### config.mk
export PLATFORM = asap7
export DESIGN_NAME = key_debouncer
export DESIGN_NICKNAME = d
export VERILOG_FILES = /design/src/rtl/key_pkg.sv /design/src/rtl/key_debounce_cell.sv /design/src/rtl/key_debouncer.sv
export SDC_FILE = /design/constraint.sdc
export NUM_CORES = 1
export LEC_CHECK = 0
export BUFFER_PORTS_ARGS = -buffer_cell BUFx2_ASAP7_75t_R
export CAP_MARGIN = 0
export CORE_UTILIZATION = 60
export CORNER = TC
export CTS_BUF_LIST = BUFx8_ASAP7_75t_R BUFx16f_ASAP7_75t_R
export CTS_CLUSTER_DIAMETER = 25
export CTS_CLUSTER_SIZE = 40
export DETAILED_ROUTE_END_ITERATION = 7
export PLACE_DENSITY = 0.79
export SETUP_SLACK_MARGIN = 5.0
export SLEW_MARGIN = 10
export SYNTH_ARGS = -nofsm -noshare
export SYNTH_HDL_FRONTEND = slang
export SYNTH_HIERARCHICAL = 1
export SYNTH_MINIMUM_KEEP_SIZE = 0
export SYNTH_SLANG_ARGS = --single-unit
### constraint.sdc
# times in ps, capacitances in fF
create_clock -name clk -period 343 [get_ports clk]
set_clock_uncertainty 20 [all_clocks]
set_input_delay 34.3 -clock clk [delete_from_list [all_inputs] [get_ports clk]]
set_output_delay 34.3 -clock clk [all_outputs]
set_load 0.5 [all_outputs]
### src/rtl/key_pkg.sv
// rtl/key_pkg.sv - shared key debounce state encoding and 50 MHz timing defaults
package key_pkg;

   typedef enum logic [1:0] {
      ST_RELEASED     = 2'd0,
      ST_PRESS_WAIT   = 2'd1,
      ST_PRESSED      = 2'd2,
      ST_RELEASE_WAIT = 2'd3
   } key_state_t;

   localparam int DEF_DEBOUNCE_CYCLES = 500000;
   localparam int DEF_REPEAT_DELAY    = 25000000;
   localparam int DEF_REPEAT_PERIOD   = 5000000;

endpackage

### src/rtl/key_debounce_cell.sv
// rtl/key_debounce_cell.sv - one key: 2-flop sync, debounce FSM, press/release/repeat pulses
module key_debounce_cell
   import key_pkg::*;
#(
   parameter int ACTIVE_LOW      = 1,
   parameter int DEBOUNCE_CYCLES = DEF_DEBOUNCE_CYCLES,
   parameter int REPEAT_EN       = 0,
   parameter int REPEAT_DELAY    = DEF_REPEAT_DELAY,
   parameter int REPEAT_PERIOD   = DEF_REPEAT_PERIOD
) (
   input  logic clk,
   input  logic rst,
   input  logic key_raw,
   output logic keypress,
   output logic key_press,
   output logic key_release
);

   localparam int CW   = $clog2(DEBOUNCE_CYCLES + 1);
   localparam int RMAX = (REPEAT_DELAY > REPEAT_PERIOD) ? REPEAT_DELAY : REPEAT_PERIOD;
   localparam int RW   = $clog2(RMAX + 1);

   localparam logic [CW-1:0] CNT_LAST = CW'(DEBOUNCE_CYCLES - 1);
   localparam logic [RW-1:0] DLY_LAST = RW'(REPEAT_DELAY - 1);
   localparam logic [RW-1:0] PER_LAST = RW'(REPEAT_PERIOD - 1);
   localparam logic          POL      = (ACTIVE_LOW != 0);
   localparam logic          REP_ON   = (REPEAT_EN != 0);

   logic          s0, s1;
   key_state_t    state, state_n;
   logic [CW-1:0] cnt, cnt_n;
   logic [RW-1:0] rcnt, rcnt_n;
   logic          rep, rep_n;
   logic          lvl_n, press_n, rel_n;

   always_ff @(posedge clk) begin
      if (rst) begin
         s0          <= 1'b0;
         s1          <= 1'b0;
         state       <= ST_RELEASED;
         cnt         <= '0;
         rcnt        <= '0;
         rep         <= 1'b0;
         keypress    <= 1'b0;
         key_press   <= 1'b0;
         key_release <= 1'b0;
      end else begin
         s0          <= key_raw ^ POL;
         s1          <= s0;
         state       <= state_n;
         cnt         <= cnt_n;
         rcnt        <= rcnt_n;
         rep         <= rep_n;
         keypress    <= lvl_n;
         key_press   <= press_n;
         key_release <= rel_n;
      end
   end

   always_comb begin
      state_n = state;
      cnt_n   = cnt;
      rcnt_n  = rcnt;
      rep_n   = rep;
      lvl_n   = keypress;
      press_n = 1'b0;
      rel_n   = 1'b0;
      case (state)
         ST_RELEASED: begin
            if (s1) begin
               state_n = ST_PRESS_WAIT;
               cnt_n   = '0;
            end
         end
         ST_PRESS_WAIT: begin
            if (!s1) begin
               state_n = ST_RELEASED;
               cnt_n   = '0;
            end else if (cnt == CNT_LAST) begin
               state_n = ST_PRESSED;
               cnt_n   = '0;
               rcnt_n  = '0;
               rep_n   = 1'b0;
               lvl_n   = 1'b1;
               press_n = 1'b1;
            end else begin
               cnt_n = cnt + 1'b1;
            end
         end
         ST_PRESSED: begin
            if (!s1) begin
               state_n = ST_RELEASE_WAIT;
               cnt_n   = '0;
            end else if (REP_ON) begin
               // first repeat waits the long delay, later ones the short period
               if (rcnt == (rep ? PER_LAST : DLY_LAST)) begin
                  press_n = 1'b1;
                  rcnt_n  = '0;
                  rep_n   = 1'b1;
               end else begin
                  rcnt_n = rcnt + 1'b1;
               end
            end
         end
         ST_RELEASE_WAIT: begin
            if (s1) begin
               state_n = ST_PRESSED;
               cnt_n   = '0;
               rcnt_n  = '0;
               rep_n   = 1'b0;
            end else if (cnt == CNT_LAST) begin
               state_n = ST_RELEASED;
               cnt_n   = '0;
               lvl_n   = 1'b0;
               rel_n   = 1'b1;
            end else begin
               cnt_n = cnt + 1'b1;
            end
         end
         default: begin
            state_n = ST_RELEASED;
            cnt_n   = '0;
         end
      endcase
   end

endmodule

### src/rtl/key_debouncer.sv
// rtl/key_debouncer.sv - N independent debounced keys for keypad display and game input
module key_debouncer
   import key_pkg::*;
#(
   parameter int N_KEYS          = 4,
   parameter int ACTIVE_LOW      = 1,
   parameter int DEBOUNCE_CYCLES = DEF_DEBOUNCE_CYCLES,
   parameter int REPEAT_EN       = 0,
   parameter int REPEAT_DELAY    = DEF_REPEAT_DELAY,
   parameter int REPEAT_PERIOD   = DEF_REPEAT_PERIOD
) (
   input  logic              clk,
   input  logic              rst,
   input  logic [N_KEYS-1:0] keys_raw,
   output logic [N_KEYS-1:0] keypresses,
   output logic [N_KEYS-1:0] key_press,
   output logic [N_KEYS-1:0] key_release
);

   for (genvar i = 0; i < N_KEYS; i++) begin : g_key
      key_debounce_cell #(
         .ACTIVE_LOW      (ACTIVE_LOW),
         .DEBOUNCE_CYCLES (DEBOUNCE_CYCLES),
         .REPEAT_EN       (REPEAT_EN),
         .REPEAT_DELAY    (REPEAT_DELAY),
         .REPEAT_PERIOD   (REPEAT_PERIOD)
      ) u_cell (
         .clk         (clk),
         .rst         (rst),
         .key_raw     (keys_raw[i]),
         .keypress    (keypresses[i]),
         .key_press   (key_press[i]),
         .key_release (key_release[i])
      );
   end

endmodule
### asap7_excerpts/config.mk
# Some lines of asap7/config.mk
# The design's config.mk overrides what is set with ?=.
export DONT_USE_CELLS          = *x1p*_ASAP7* *xp*_ASAP7*
export DONT_USE_CELLS          += SDF* ICG*
export MIN_ROUTING_LAYER       ?= M2
export MIN_CLK_ROUTING_LAYER   ?= M4
export MAX_ROUTING_LAYER       ?= M7
### asap7_excerpts/tech.lef
# Some lines of asap7/lef/asap7_tech_1x_201209.lef
LAYER M2
  TYPE ROUTING ;
  DIRECTION HORIZONTAL ;
  WIDTH 0.018 ;
  PITCH 0.045 0.036 ;
END M2
LAYER M3
  TYPE ROUTING ;
  DIRECTION VERTICAL ;
  PITCH 0.036 ;
  WIDTH 0.018 ;
END M3
LAYER M4
  TYPE ROUTING ;
  DIRECTION HORIZONTAL ;
  PITCH 0.048 ;
  WIDTH 0.024 ;
END M4
LAYER M5
  TYPE ROUTING ;
  DIRECTION VERTICAL ;
  PITCH 0.048 ;
  WIDTH 0.024 ;
END M5
LAYER M6
  TYPE ROUTING ;
  DIRECTION HORIZONTAL ;
  PITCH 0.064 ;
  WIDTH 0.032 ;
END M6
LAYER M7
  TYPE ROUTING ;
  DIRECTION VERTICAL ;
  PITCH 0.064 ;
  WIDTH 0.032 ;
  TYPE ROUTING ;
  DIRECTION VERTICAL ;
END M7
# Some lines of asap7/lef/asap7sc7p5t_28_R_1x_220121a.lef
SITE asap7sc7p5t
  CLASS CORE ;
  SIZE 0.054 BY 0.270 ;
END asap7sc7p5t
### asap7_excerpts/setRC.tcl
# Some lines of asap7/setRC.tcl
# Resistance in kohm and capacitance in fF, per um of wire. Final timing uses extracted values instead.
set_layer_rc -layer M2 -resistance 4.62311E-02 -capacitance 1.84542E-01
set_layer_rc -layer M3 -resistance 3.63251E-02 -capacitance 1.53955E-01
set_layer_rc -layer M4 -resistance 2.03083E-02 -capacitance 1.89434E-01
set_layer_rc -layer M5 -resistance 1.93005E-02 -capacitance 1.71593E-01
set_layer_rc -layer M6 -resistance 1.18619E-02 -capacitance 1.76146E-01
set_layer_rc -layer M7 -resistance 1.25311E-02 -capacitance 1.47030E-01
set_wire_rc -signal -resistance 3.23151E-02 -capacitance 1.73323E-01
set_wire_rc -clock -resistance 5.13971E-02 -capacitance 1.44549E-01
### asap7_excerpts/cells.lib
/* An excerpt, not the whole library; the values are those that the flow read. It holds, for a
   selection of cell families, the type with the most total area after synthesis. It also covers
   part of the worst setup path after synthesis. Some of that path's arcs have their delay table,
   with only the index points near the path's slews and loads. Where several tables fit an arc's
   edges, the slowest sets its delay; tables that set no delay on this path are left out. Further
   tables are examples, with their first few index points only. All files have the units and
   conditions of the first. Other cells, attributes and tables are omitted. */
/* asap7/lib/NLDM/asap7sc7p5t_INVBUF_RVT_TT_nldm_220122.lib.gz */
library (asap7sc7p5t_INVBUF_RVT_TT_nldm_211120) {
  delay_model : table_lookup;
  capacitive_load_unit (1,ff);
  leakage_power_unit : "1pW";
  time_unit : "1ps";
  voltage_unit : "1V";
  nom_temperature : 25;
  nom_voltage : 0.7;
  operating_conditions (PVT_0P7V_25C) {
    process : 1;
    temperature : 25;
    voltage : 0.7;
  }
  lu_table_template (delay_template_7x7_x1) {
    variable_1 : input_net_transition;
    variable_2 : total_output_net_capacitance;
  }
  cell (BUFx6f_ASAP7_75t_R) {
    area : 0.1458;
    pin (Y) {
      direction : output;
      function : "A";
      max_capacitance : 184.32;
      timing () {
        related_pin : "A";
        timing_sense : positive_unate;
        timing_type : combinational;
        cell_fall (delay_template_7x7_x1) {
          index_1 ("10, 20, 40");
          index_2 ("5.76, 11.52");
          values ( \
            "19.9362, 23.7036", \
            "23.4789, 27.2467", \
            "29.6023, 33.501" \
          );
        }
      }
    }
    pin (A) {
      direction : input;
      capacitance : 1.20287;
      rise_capacitance : 1.20169;
      fall_capacitance : 1.20287;
    }
  }
  cell (INVx1_ASAP7_75t_R) {
    area : 0.04374;
    leakage_power () {
      value : 51.1588;
    }
    pin (Y) {
      direction : output;
      function : "!A";
      max_capacitance : 46.08;
    }
    pin (A) {
      direction : input;
      capacitance : 0.619928;
      rise_capacitance : 0.619928;
      fall_capacitance : 0.619647;
    }
  }
}
/* asap7/lib/NLDM/asap7sc7p5t_SEQ_RVT_TT_nldm_220123.lib */
library (asap7sc7p5t_SEQ_RVT_TT_nldm_220123) {
  lu_table_template (delay_template_7x7) {
    variable_1 : input_net_transition;
    variable_2 : total_output_net_capacitance;
  }
  power_lut_template (passive_power_template_7x1) {
    variable_1 : input_transition_time;
  }
  cell (DFFHQNx1_ASAP7_75t_R) {
    area : 0.2916;
    leakage_power () {
      value : 229.737;
    }
    pin (QN) {
      direction : output;
      function : "IQN";
      max_capacitance : 46.08;
      timing () {
        related_pin : "CLK";
        timing_sense : non_unate;
        timing_type : rising_edge;
        cell_fall (delay_template_7x7) {
          index_1 ("5, 10");
          index_2 ("2.88, 5.76");
          values ( \
            "58.9449, 71.3712", \
            "60.6831, 73.1098" \
          );
        }
      }
    }
    pin (CLK) {
      direction : input;
      capacitance : 0.474736;
      rise_capacitance : 0.474467;
      fall_capacitance : 0.474736;
      internal_power () {
        when : "(!D * !QN)";
        fall_power (passive_power_template_7x1) {
          index_1 ("5, 10");
          values ( \
            "0.573837, 0.570405" \
          );
        }
      }
    }
    pin (D) {
      direction : input;
      capacitance : 0.558822;
      rise_capacitance : 0.558822;
      fall_capacitance : 0.555706;
    }
    ff (IQN,IQNN) {
      clocked_on : "CLK";
      next_state : "!D";
    }
  }
}
/* asap7/lib/NLDM/asap7sc7p5t_SIMPLE_RVT_TT_nldm_211120.lib.gz */
library (asap7sc7p5t_SIMPLE_RVT_TT_nldm_211120) {
  lu_table_template (delay_template_7x7_x1) {
    variable_1 : input_net_transition;
    variable_2 : total_output_net_capacitance;
  }
  cell (AND2x4_ASAP7_75t_R) {
    area : 0.1458;
    pin (Y) {
      direction : output;
      function : "(A * B)";
      max_capacitance : 184.32;
      timing () {
        related_pin : "B";
        timing_sense : positive_unate;
        timing_type : combinational;
        cell_rise (delay_template_7x7_x1) {
          index_1 ("5, 10, 20");
          index_2 ("2.88, 5.76, 11.52");
          values ( \
            "18.6756, 22.2682, 28.5449", \
            "20.1789, 23.7591, 30.0405", \
            "23.3771, 26.9482, 33.2286" \
          );
        }
      }
    }
    pin (A) {
      direction : input;
      capacitance : 1.02282;
      rise_capacitance : 1.02282;
      fall_capacitance : 1.00014;
    }
    pin (B) {
      direction : input;
      capacitance : 0.986417;
      rise_capacitance : 0.98545;
      fall_capacitance : 0.986417;
    }
  }
  cell (AND3x1_ASAP7_75t_R) {
    area : 0.08748;
    leakage_power () {
      value : 100.76;
    }
    pin (Y) {
      direction : output;
      function : "(A * B * C)";
      max_capacitance : 46.08;
    }
    pin (A) {
      direction : input;
      capacitance : 0.589755;
      rise_capacitance : 0.589102;
      fall_capacitance : 0.589755;
    }
    pin (B) {
      direction : input;
      capacitance : 0.553015;
      rise_capacitance : 0.553015;
      fall_capacitance : 0.541101;
    }
    pin (C) {
      direction : input;
      capacitance : 0.55229;
      rise_capacitance : 0.55229;
      fall_capacitance : 0.539277;
    }
  }
  cell (NAND2x1_ASAP7_75t_R) {
    area : 0.08748;
    leakage_power () {
      value : 91.2355;
    }
    pin (Y) {
      direction : output;
      function : "(!A) + (!B)";
      max_capacitance : 46.08;
    }
    pin (A) {
      direction : input;
      capacitance : 0.990183;
      rise_capacitance : 0.990183;
      fall_capacitance : 0.953971;
    }
    pin (B) {
      direction : input;
      capacitance : 0.990331;
      rise_capacitance : 0.988843;
      fall_capacitance : 0.990331;
    }
  }
  cell (OR3x1_ASAP7_75t_R) {
    area : 0.08748;
    leakage_power () {
      value : 98.7865;
    }
    pin (Y) {
      direction : output;
      function : "(A) + (B) + (C)";
      max_capacitance : 46.08;
      timing () {
        related_pin : "C";
        timing_sense : positive_unate;
        timing_type : combinational;
        cell_fall (delay_template_7x7_x1) {
          index_1 ("5, 10, 20");
          index_2 ("1.44, 2.88");
          values ( \
            "31.5357, 37.4773", \
            "32.6708, 38.621", \
            "34.7543, 40.6799" \
          );
        }
      }
    }
    pin (A) {
      direction : input;
      capacitance : 0.591509;
      rise_capacitance : 0.591509;
      fall_capacitance : 0.589412;
    }
    pin (B) {
      direction : input;
      capacitance : 0.553062;
      rise_capacitance : 0.541743;
      fall_capacitance : 0.553062;
    }
    pin (C) {
      direction : input;
      capacitance : 0.553348;
      rise_capacitance : 0.540973;
      fall_capacitance : 0.553348;
    }
  }
  cell (OR4x1_ASAP7_75t_R) {
    area : 0.10206;
    pin (Y) {
      direction : output;
      function : "(A) + (B) + (C) + (D)";
      max_capacitance : 46.08;
      timing () {
        related_pin : "D";
        timing_sense : positive_unate;
        timing_type : combinational;
        cell_fall (delay_template_7x7_x1) {
          index_1 ("10, 20, 40");
          index_2 ("1.44, 2.88");
          values ( \
            "41.7428, 48.3407", \
            "43.6281, 50.2253", \
            "47.0284, 53.5922" \
          );
        }
      }
    }
    pin (A) {
      direction : input;
      capacitance : 0.596175;
      rise_capacitance : 0.596175;
      fall_capacitance : 0.592498;
    }
    pin (B) {
      direction : input;
      capacitance : 0.551855;
      rise_capacitance : 0.541074;
      fall_capacitance : 0.551855;
    }
    pin (C) {
      direction : input;
      capacitance : 0.547777;
      rise_capacitance : 0.537029;
      fall_capacitance : 0.547777;
    }
    pin (D) {
      direction : input;
      capacitance : 0.567232;
      rise_capacitance : 0.554792;
      fall_capacitance : 0.567232;
    }
  }
  cell (OR5x1_ASAP7_75t_R) {
    area : 0.11664;
    pin (Y) {
      direction : output;
      function : "(A) + (B) + (C) + (D) + (E)";
      max_capacitance : 46.08;
      timing () {
        related_pin : "E";
        timing_sense : positive_unate;
        timing_type : combinational;
        cell_fall (delay_template_7x7_x1) {
          index_1 ("20, 40, 80");
          index_2 ("0.72, 1.44");
          values ( \
            "48.4148, 52.9409", \
            "51.6454, 56.1852", \
            "56.4926, 61.1164" \
          );
        }
      }
    }
    pin (A) {
      direction : input;
      capacitance : 0.516661;
      rise_capacitance : 0.516661;
      fall_capacitance : 0.515297;
    }
    pin (B) {
      direction : input;
      capacitance : 0.469667;
      rise_capacitance : 0.458156;
      fall_capacitance : 0.469667;
    }
    pin (C) {
      direction : input;
      capacitance : 0.468006;
      rise_capacitance : 0.456165;
      fall_capacitance : 0.468006;
    }
    pin (D) {
      direction : input;
      capacitance : 0.468636;
      rise_capacitance : 0.457041;
      fall_capacitance : 0.468636;
    }
    pin (E) {
      direction : input;
      capacitance : 0.505944;
      rise_capacitance : 0.493509;
      fall_capacitance : 0.505944;
    }
  }
  cell (XOR2x2_ASAP7_75t_R) {
    area : 0.16038;
    pin (Y) {
      direction : output;
      function : "(A * !B) + (!A * B)";
      max_capacitance : 92.16;
      timing () {
        related_pin : "B";
        timing_sense : negative_unate;
        timing_type : combinational;
        when : "A";
        cell_rise (delay_template_7x7_x1) {
          index_1 ("10, 20, 40, 80");
          index_2 ("1.44, 2.88");
          values ( \
            "34.2749, 38.0655", \
            "37.7394, 41.5295", \
            "43.6157, 47.4716", \
            "52.0016, 55.7896" \
          );
        }
      }
    }
    pin (A) {
      direction : input;
      capacitance : 0.920837;
      rise_capacitance : 0.839147;
      fall_capacitance : 0.920837;
    }
    pin (B) {
      direction : input;
      capacitance : 0.972031;
      rise_capacitance : 0.972031;
      fall_capacitance : 0.964337;
    }
  }
}
* Word level (Yosys, flattened, before mapping) *
Index checks and enable logic that the tools add are counted.

cells by class
  $lt $le $gt $ge = 0
  bitwise logic cells = 16
  reduce and logical (&&, ||, !) cells = 28
  div/mod/pow operators = 0
  $mul = 0
  $add $sub $neg = 4
  equal/unequal tests = 48
  muxes and demuxes = 76
  shift-type cells = 0

operators with widths
  cell                     number
  $mux W19                 20
  $pmux W19 S4             4
  $add A19 B1 Y19 const B  4
  $eq A19 B19 Y1 const B   4
  $mux W2                  24
  $ne A2 B1 Y1 const B     16
  $pmux W2 S4              4
  $reduce_or A3 Y1         8
  $mux W1                  20
  $reduce_and A5 Y1        4
  $eq A2 B2 Y1 const B     8
  $ne A2 B2 Y1 const B     8
  $not A1 Y1               16
  $reduce_and A4 Y1        4
  $ne A3 B1 Y1 const B     4
  $ne A3 B3 Y1 const B     4
  $eq A2 B1 Y1 const B     4
  $logic_not A2 Y1         4
  $pmux W1 S2              4
  $reduce_and A2 Y1        4
  $reduce_bool A2 Y1       4

storage, ports and cells
  flip-flop bits (word level) = 104
  bits in writable memories = 0
  bits in latches = 0
  ROM bits = 0
  output and inout port bits = 12
  input port bits = 6
  memories = 0
  word-level logic and storage cells = 200

* Logic depth before layout (Yosys ltp) *
  depth in word-level cells = 4
  gate-level depth with buffers = 6
  depth with buffers taken out = 5

* By module *
The synthesis kept the hierarchy.

by module, submodules not included
  module             seq. area each (um2)  area an instance (um2)  cells an instance  instances
  key_debounce_cell  7.582                 19.581                  157                4

* Worst setup path before layout *
Ideal clock, no wire load.

  path kind = register to register
  start = register g_key[0].u_cell.cnt[1]
  end = register g_key[0].u_cell.cnt[9]
  setup time = 15.0 ps
  cell stages (with the launch flop) = 7
  path slack = 27.8 ps
  period minus slack after synthesis = 315.2 ps
  path buffers = 1
  arrival = 280.3 ps
  required time = 308.0 ps
  path through = DFFHQNx1 OR5x1 BUFx6f OR3x1 OR4x1 XOR2x2 AND2x4

on the way
  longest elaborated chain between the ends = 4
  elaborated cells on any way between the ends = 6
  classes of those cells = add/sub (1); eq/ne (1); mux (4)

ends and longest elaborated chain
  item                                                      line                                               source
  start, declared                                           key_debounce_cell.sv:31                            logic [CW-1:0] cnt, cnt_n;
  start signal, assigned                                    key_debounce_cell.sv:51                            cnt <= cnt_n;
  $add A19 B1 Y19 / $eq A19 B19 Y1 (equally long branches)  n/a
  $mux W19 *                                                key_debounce_cell.sv:79, key_debounce_cell.sv:111
  $mux W19, on equally long branches                        key_debounce_cell.sv:106, key_debounce_cell.sv:76
  $pmux W19 S4 *                                            key_debounce_cell.sv:68                            case (state)

Every way passes the cells marked *; elsewhere a longest branch is shown, timed or not.
A chain may end at the register's enable or synchronous reset.

* Worst setup path in the final report *
  start = register g_key[3].u_cell.cnt[4]
  end = register g_key[3].u_cell.cnt[9]

on the way
  longest elaborated chain between the ends = 4
  elaborated cells on any way between the ends = 6
  classes of those cells = add/sub (1); eq/ne (1); mux (4)

ends and longest elaborated chain
  item                                                      line
  start, declared                                           key_debounce_cell.sv:31
  start signal, assigned                                    key_debounce_cell.sv:51
  $add A19 B1 Y19 / $eq A19 B19 Y1 (equally long branches)  n/a
  $mux W19 *                                                key_debounce_cell.sv:79, key_debounce_cell.sv:111
  $mux W19, on equally long branches                        key_debounce_cell.sv:106, key_debounce_cell.sv:76
  $pmux W19 S4 *                                            key_debounce_cell.sv:68

Marked as above.

* Use of the excerpt's cells after synthesis *
cells by type
  cell                           number  area (um2)
  DFFHQNx1                       104     30.326
  OR3x1                          60      5.249
  AND3x1                         48      4.199
  INVx1                          88      3.849
  NAND2x1                        44      3.849
  OR4x1                          32      3.266
  OR5x1                          20      2.333
  XOR2x2                         4       0.642
  AND2x4                         4       0.583
  BUFx6f                         4       0.583
  types not in the excerpt (21)  220     23.445
  all cells                      628     78.324

* Cell delays on the worst setup path before layout *
Ideal clock, no wire load.

launch
  path kind = register to register
  launch clock arrival = 0.0 ps

arcs
  cell      timing arc  transitions   slew at the input (ps)  fanout  load capacitance (fF)  arc delay (ps)  arrival at the output (ps)
  DFFHQNx1  CLK -> QN   rise -> fall  0.0                     7       4.30                   63.3            63.3
  OR5x1     E -> Y      fall -> fall  43.9                    1       1.20                   55.2            118.5
  BUFx6f    A -> Y      fall -> fall  19.9                    9       6.12                   23.7            142.2
  OR3x1     C -> Y      fall -> fall  11.8                    3       1.66                   34.0            176.2
  OR4x1     D -> Y      fall -> fall  18.9                    3       2.46                   48.1            224.2
  XOR2x2    B -> Y      fall -> rise  26.2                    1       0.99                   38.4            262.6
  AND2x4    B -> Y      rise -> rise  11.2                    1       0.56                   17.7            280.3

at the end point
  arrival = 280.3 ps
  required time = 308.0 ps
  path slack = 27.8 ps

==> flow_metrics.tcl <==
set metrics [dict create \
    ys_types 31 \
    fillers 685 \
    netlist_area_um2 78.32 \
    crit_path_max_fanout 7 \
    clk_pin_slew_ps 19 \
    io_buffers 17 \
    sequentialPowerShare_pct 52.1 \
    hold_path.class "in -> reg" \
    floorplan.rows 42 \
    drt_iter0_markers 127 \
    drv_slew 0 \
    yosys.area.top_type_share_pct 38.72 \
    clkSinkCount 104 \
    vias_per_cell 7.366 \
    cp.required_ps 367 \
    io_pins 18 \
    fmax_mhz 3126 \
    r2r_setup_slack_ps 23 \
    diodes 0 \
    synth_seq_cells 104 \
    max_slew_margin_pct 65.55 \
    cp_data_arrival_time_ps 344 \
    die_w_um 13.43 \
    synth_top_cell_by_area "DFFHQNx1" \
    switching_share_pct 20.85 \
    comb_power_share_pct 5.3 \
    p_leak_nw 78.62 \
    crit_type "reg -> reg" \
    fin_crit_ps 319.8 \
    end_kind "flop" \
    fp.dieH_um 13.43 \
    drc 0 \
    synth.area.top_cells "DFFHQNx1 39%, OR3x1 6.7%, AND3x1 5.4%" \
    detail_route.first_pass.iterations 4 \
    initial_utilization_pct 60.62 \
    area_delta_synth_final_pct 9.959 \
    insertion_delay_ps 56 \
    power.internal_uw 557.6 \
    drive_gt1_share_pct 23.33 \
    nets 674 \
    yosysSeqAreaShare_pct 38.72 \
    numCtsBuffers 9 \
    fin_util_pct 66.66 \
    crit_path_start_kind "flop" \
    grt_pass1_wl_mm 2.164 \
    drt_wl_total_mm 1.268 \
    p_clk_share_pct 42.6 \
    wl_per_cell_um 1.675 \
    finalWeightedCongestion 0.5249 \
    cts_buffer_depth 2 \
    cap_violations 0 \
    fin_area_um2 86.12 \
    syn_area_per_cell_um2 0.1247 \
    tightest_slew_ps 110.2 \
    track_usage_pct 8.810 \
    p_sw_uw 146.9 \
    ys_warn_count 36 \
    rsz0062_at_grt "no" \
    register_area_um2 30.33 \
    synth_cells 628 \
    grt_pass1_vias 5122 \
    power_density_mw_per_mm2 8181 \
    cts_tree "done" \
    grt_max_degree 23 \
    setup_viol 0 \
    htreeDepth 3 \
    finalCritPeriodShare_pct 93.25 \
    dpl-instance-area_um2 82.13 \
    hold_viol_final 0 \
    syn-num-nets 634 \
    dieArea_um2 180.2 \
    hpwl_um 911.6 \
    grt-ovfl-total 0 \
    setup-tns-final_ps 0 \
    outcome "finished clean" \
    mostFrequentLayoutCell "DFFHQNx1" \
    vias 5576 \
    postCtsSetupBuffers 0 \
    postRouteAntennaNets 0 \
    core_area_um2 129.2 \
    ctsRootBufferMaster "BUFx8" \
    layout_common_cells "104 x DFFHQNx1, 88 x INVx1, 60 x OR3x1, 48 x AND3x1, 44 x NAND2x1" \
    multi_input_area_um2 42.11 \
    vdd_ir_drop_max_mv 3.300 \
]
==> through the flow <==
| stage | hold WS, ps | setup WS [ps] | instances | power (mW) |
|---|---|---|---|---|
| 6_report | 12.06 | 23.15 | 757 | 0.7046 |
| 5_1_grt | 10.68 | 15.85 | 757 | 0.7197 |
| 4_1_cts | 11.50 | 24.66 | 757 | 0.7082 |
| 3_5_place_dp | 26.02 | 25.45 | 729 | 0.4165 |
| 3_3_place_gp | 26.05 | 33.22 | 729 | 0.4160 |
| 2_1_floorplan | 9.800 | 27.76 | 628 | 0.4080 |
==> per-layer routing <==
metal / vias up / GRT usage, % / routed length [um]
M7: - / 0 / 0
M6: 0 / 0 / 0
M5: 0 / 2.575 / 24
M4: 21 / 1.620 / 77
M3: 253 / 18.26 / 643
M2: 3017 / 20.29 / 522
M1: 2285 / - / -
==> worst paths after layout <==
check | from | end | depth (start not counted)
worst min-delay path | rst | g_key[2].u_cell/s1 | 2
worst min register to register | g_key[0].u_cell/s0 | g_key[0].u_cell/s1 | 1
worst max-delay path | g_key[3].u_cell/cnt[4] | g_key[3].u_cell/cnt[9] | 5
worst max register to register | g_key[3].u_cell/cnt[4] | g_key[3].u_cell/cnt[9] | 5
==> cell type report <==
type                       count  share of cell area (%)
tap                           84                   2.844
sequential                   104                   35.21
clock inverter                 1                 0.06772
multi-input combinational    412                   48.89
timing repair buffer          53                   4.960
inverter                      88                   4.469
clock buffer                  15                   3.555
==> power groups by stage <==
stage | combinational (mW) | sequential (mW) | clock [mW]
4_1_cts | 0.0377 | 0.367 | 0.303
6_report | 0.0374 | 0.367 | 0.300
3_5_place_dp | 0.0354 | 0.381 | 0
5_1_grt | 0.0397 | 0.367 | 0.313
2_1_floorplan | 0.0281 | 0.380 | 0
3_3_place_gp | 0.0350 | 0.381 | 0
==> flip-flops by register name, indices dropped and copies added (netlist names) <==
| name | flops |
|---|---|
| g_key.u_cell/state | 8 |
| g_key.u_cell/key_release | 4 |
| g_key.u_cell/key_press | 4 |
| g_key.u_cell/s1 | 4 |
| g_key.u_cell/keypress | 4 |
| g_key.u_cell/s0 | 4 |
| g_key.u_cell/cnt | 76 |
==> Yosys cell counts (all sizes together) <==
cell type,instances
OR3,60
OR5,24
OR4,36
AO221,4
OA211,12
XNOR2,8
INV,88
NOR3,4
NOR2,32
NAND2,44
XOR2,4
BUF,24
OR2,20
AND3,56
AOI21,8
AOI211,4
AO211,4
AO21,20
OA21,4
AND2,24
AOI221,4
DFFHQN,104
OAI21,12
AND4,20
AND5,8
==> critical path: stages, from the launching register on <==
cell      delay, ps
DFFHQNx1         63
OR5x1            73
OR3x1            43
OR4x1            50
XOR2x2           40
AND2x4           18
==> repair_timing <==
action / in CTS / in global routing
endpoints found under the setup margin: 0 / 0
hold buffers: 12 / 0
gates resized for setup: 0 / 0
hold endpoints to repair: 4 / 0
==> cells by family (layout without fill, tap and decap cells) <==
group	count (synthesis)	after routing	synth area share [%]
and+or+nand+nor	328	328	39.84
AOI/OAI and AO/OA	72	72	11.39
DFF	104	104	38.72
xor gates and xnor gates	12	12	2.532
buffers and inverters	112	157	7.520
Note: power is estimated with default switching activity, not from simulation.
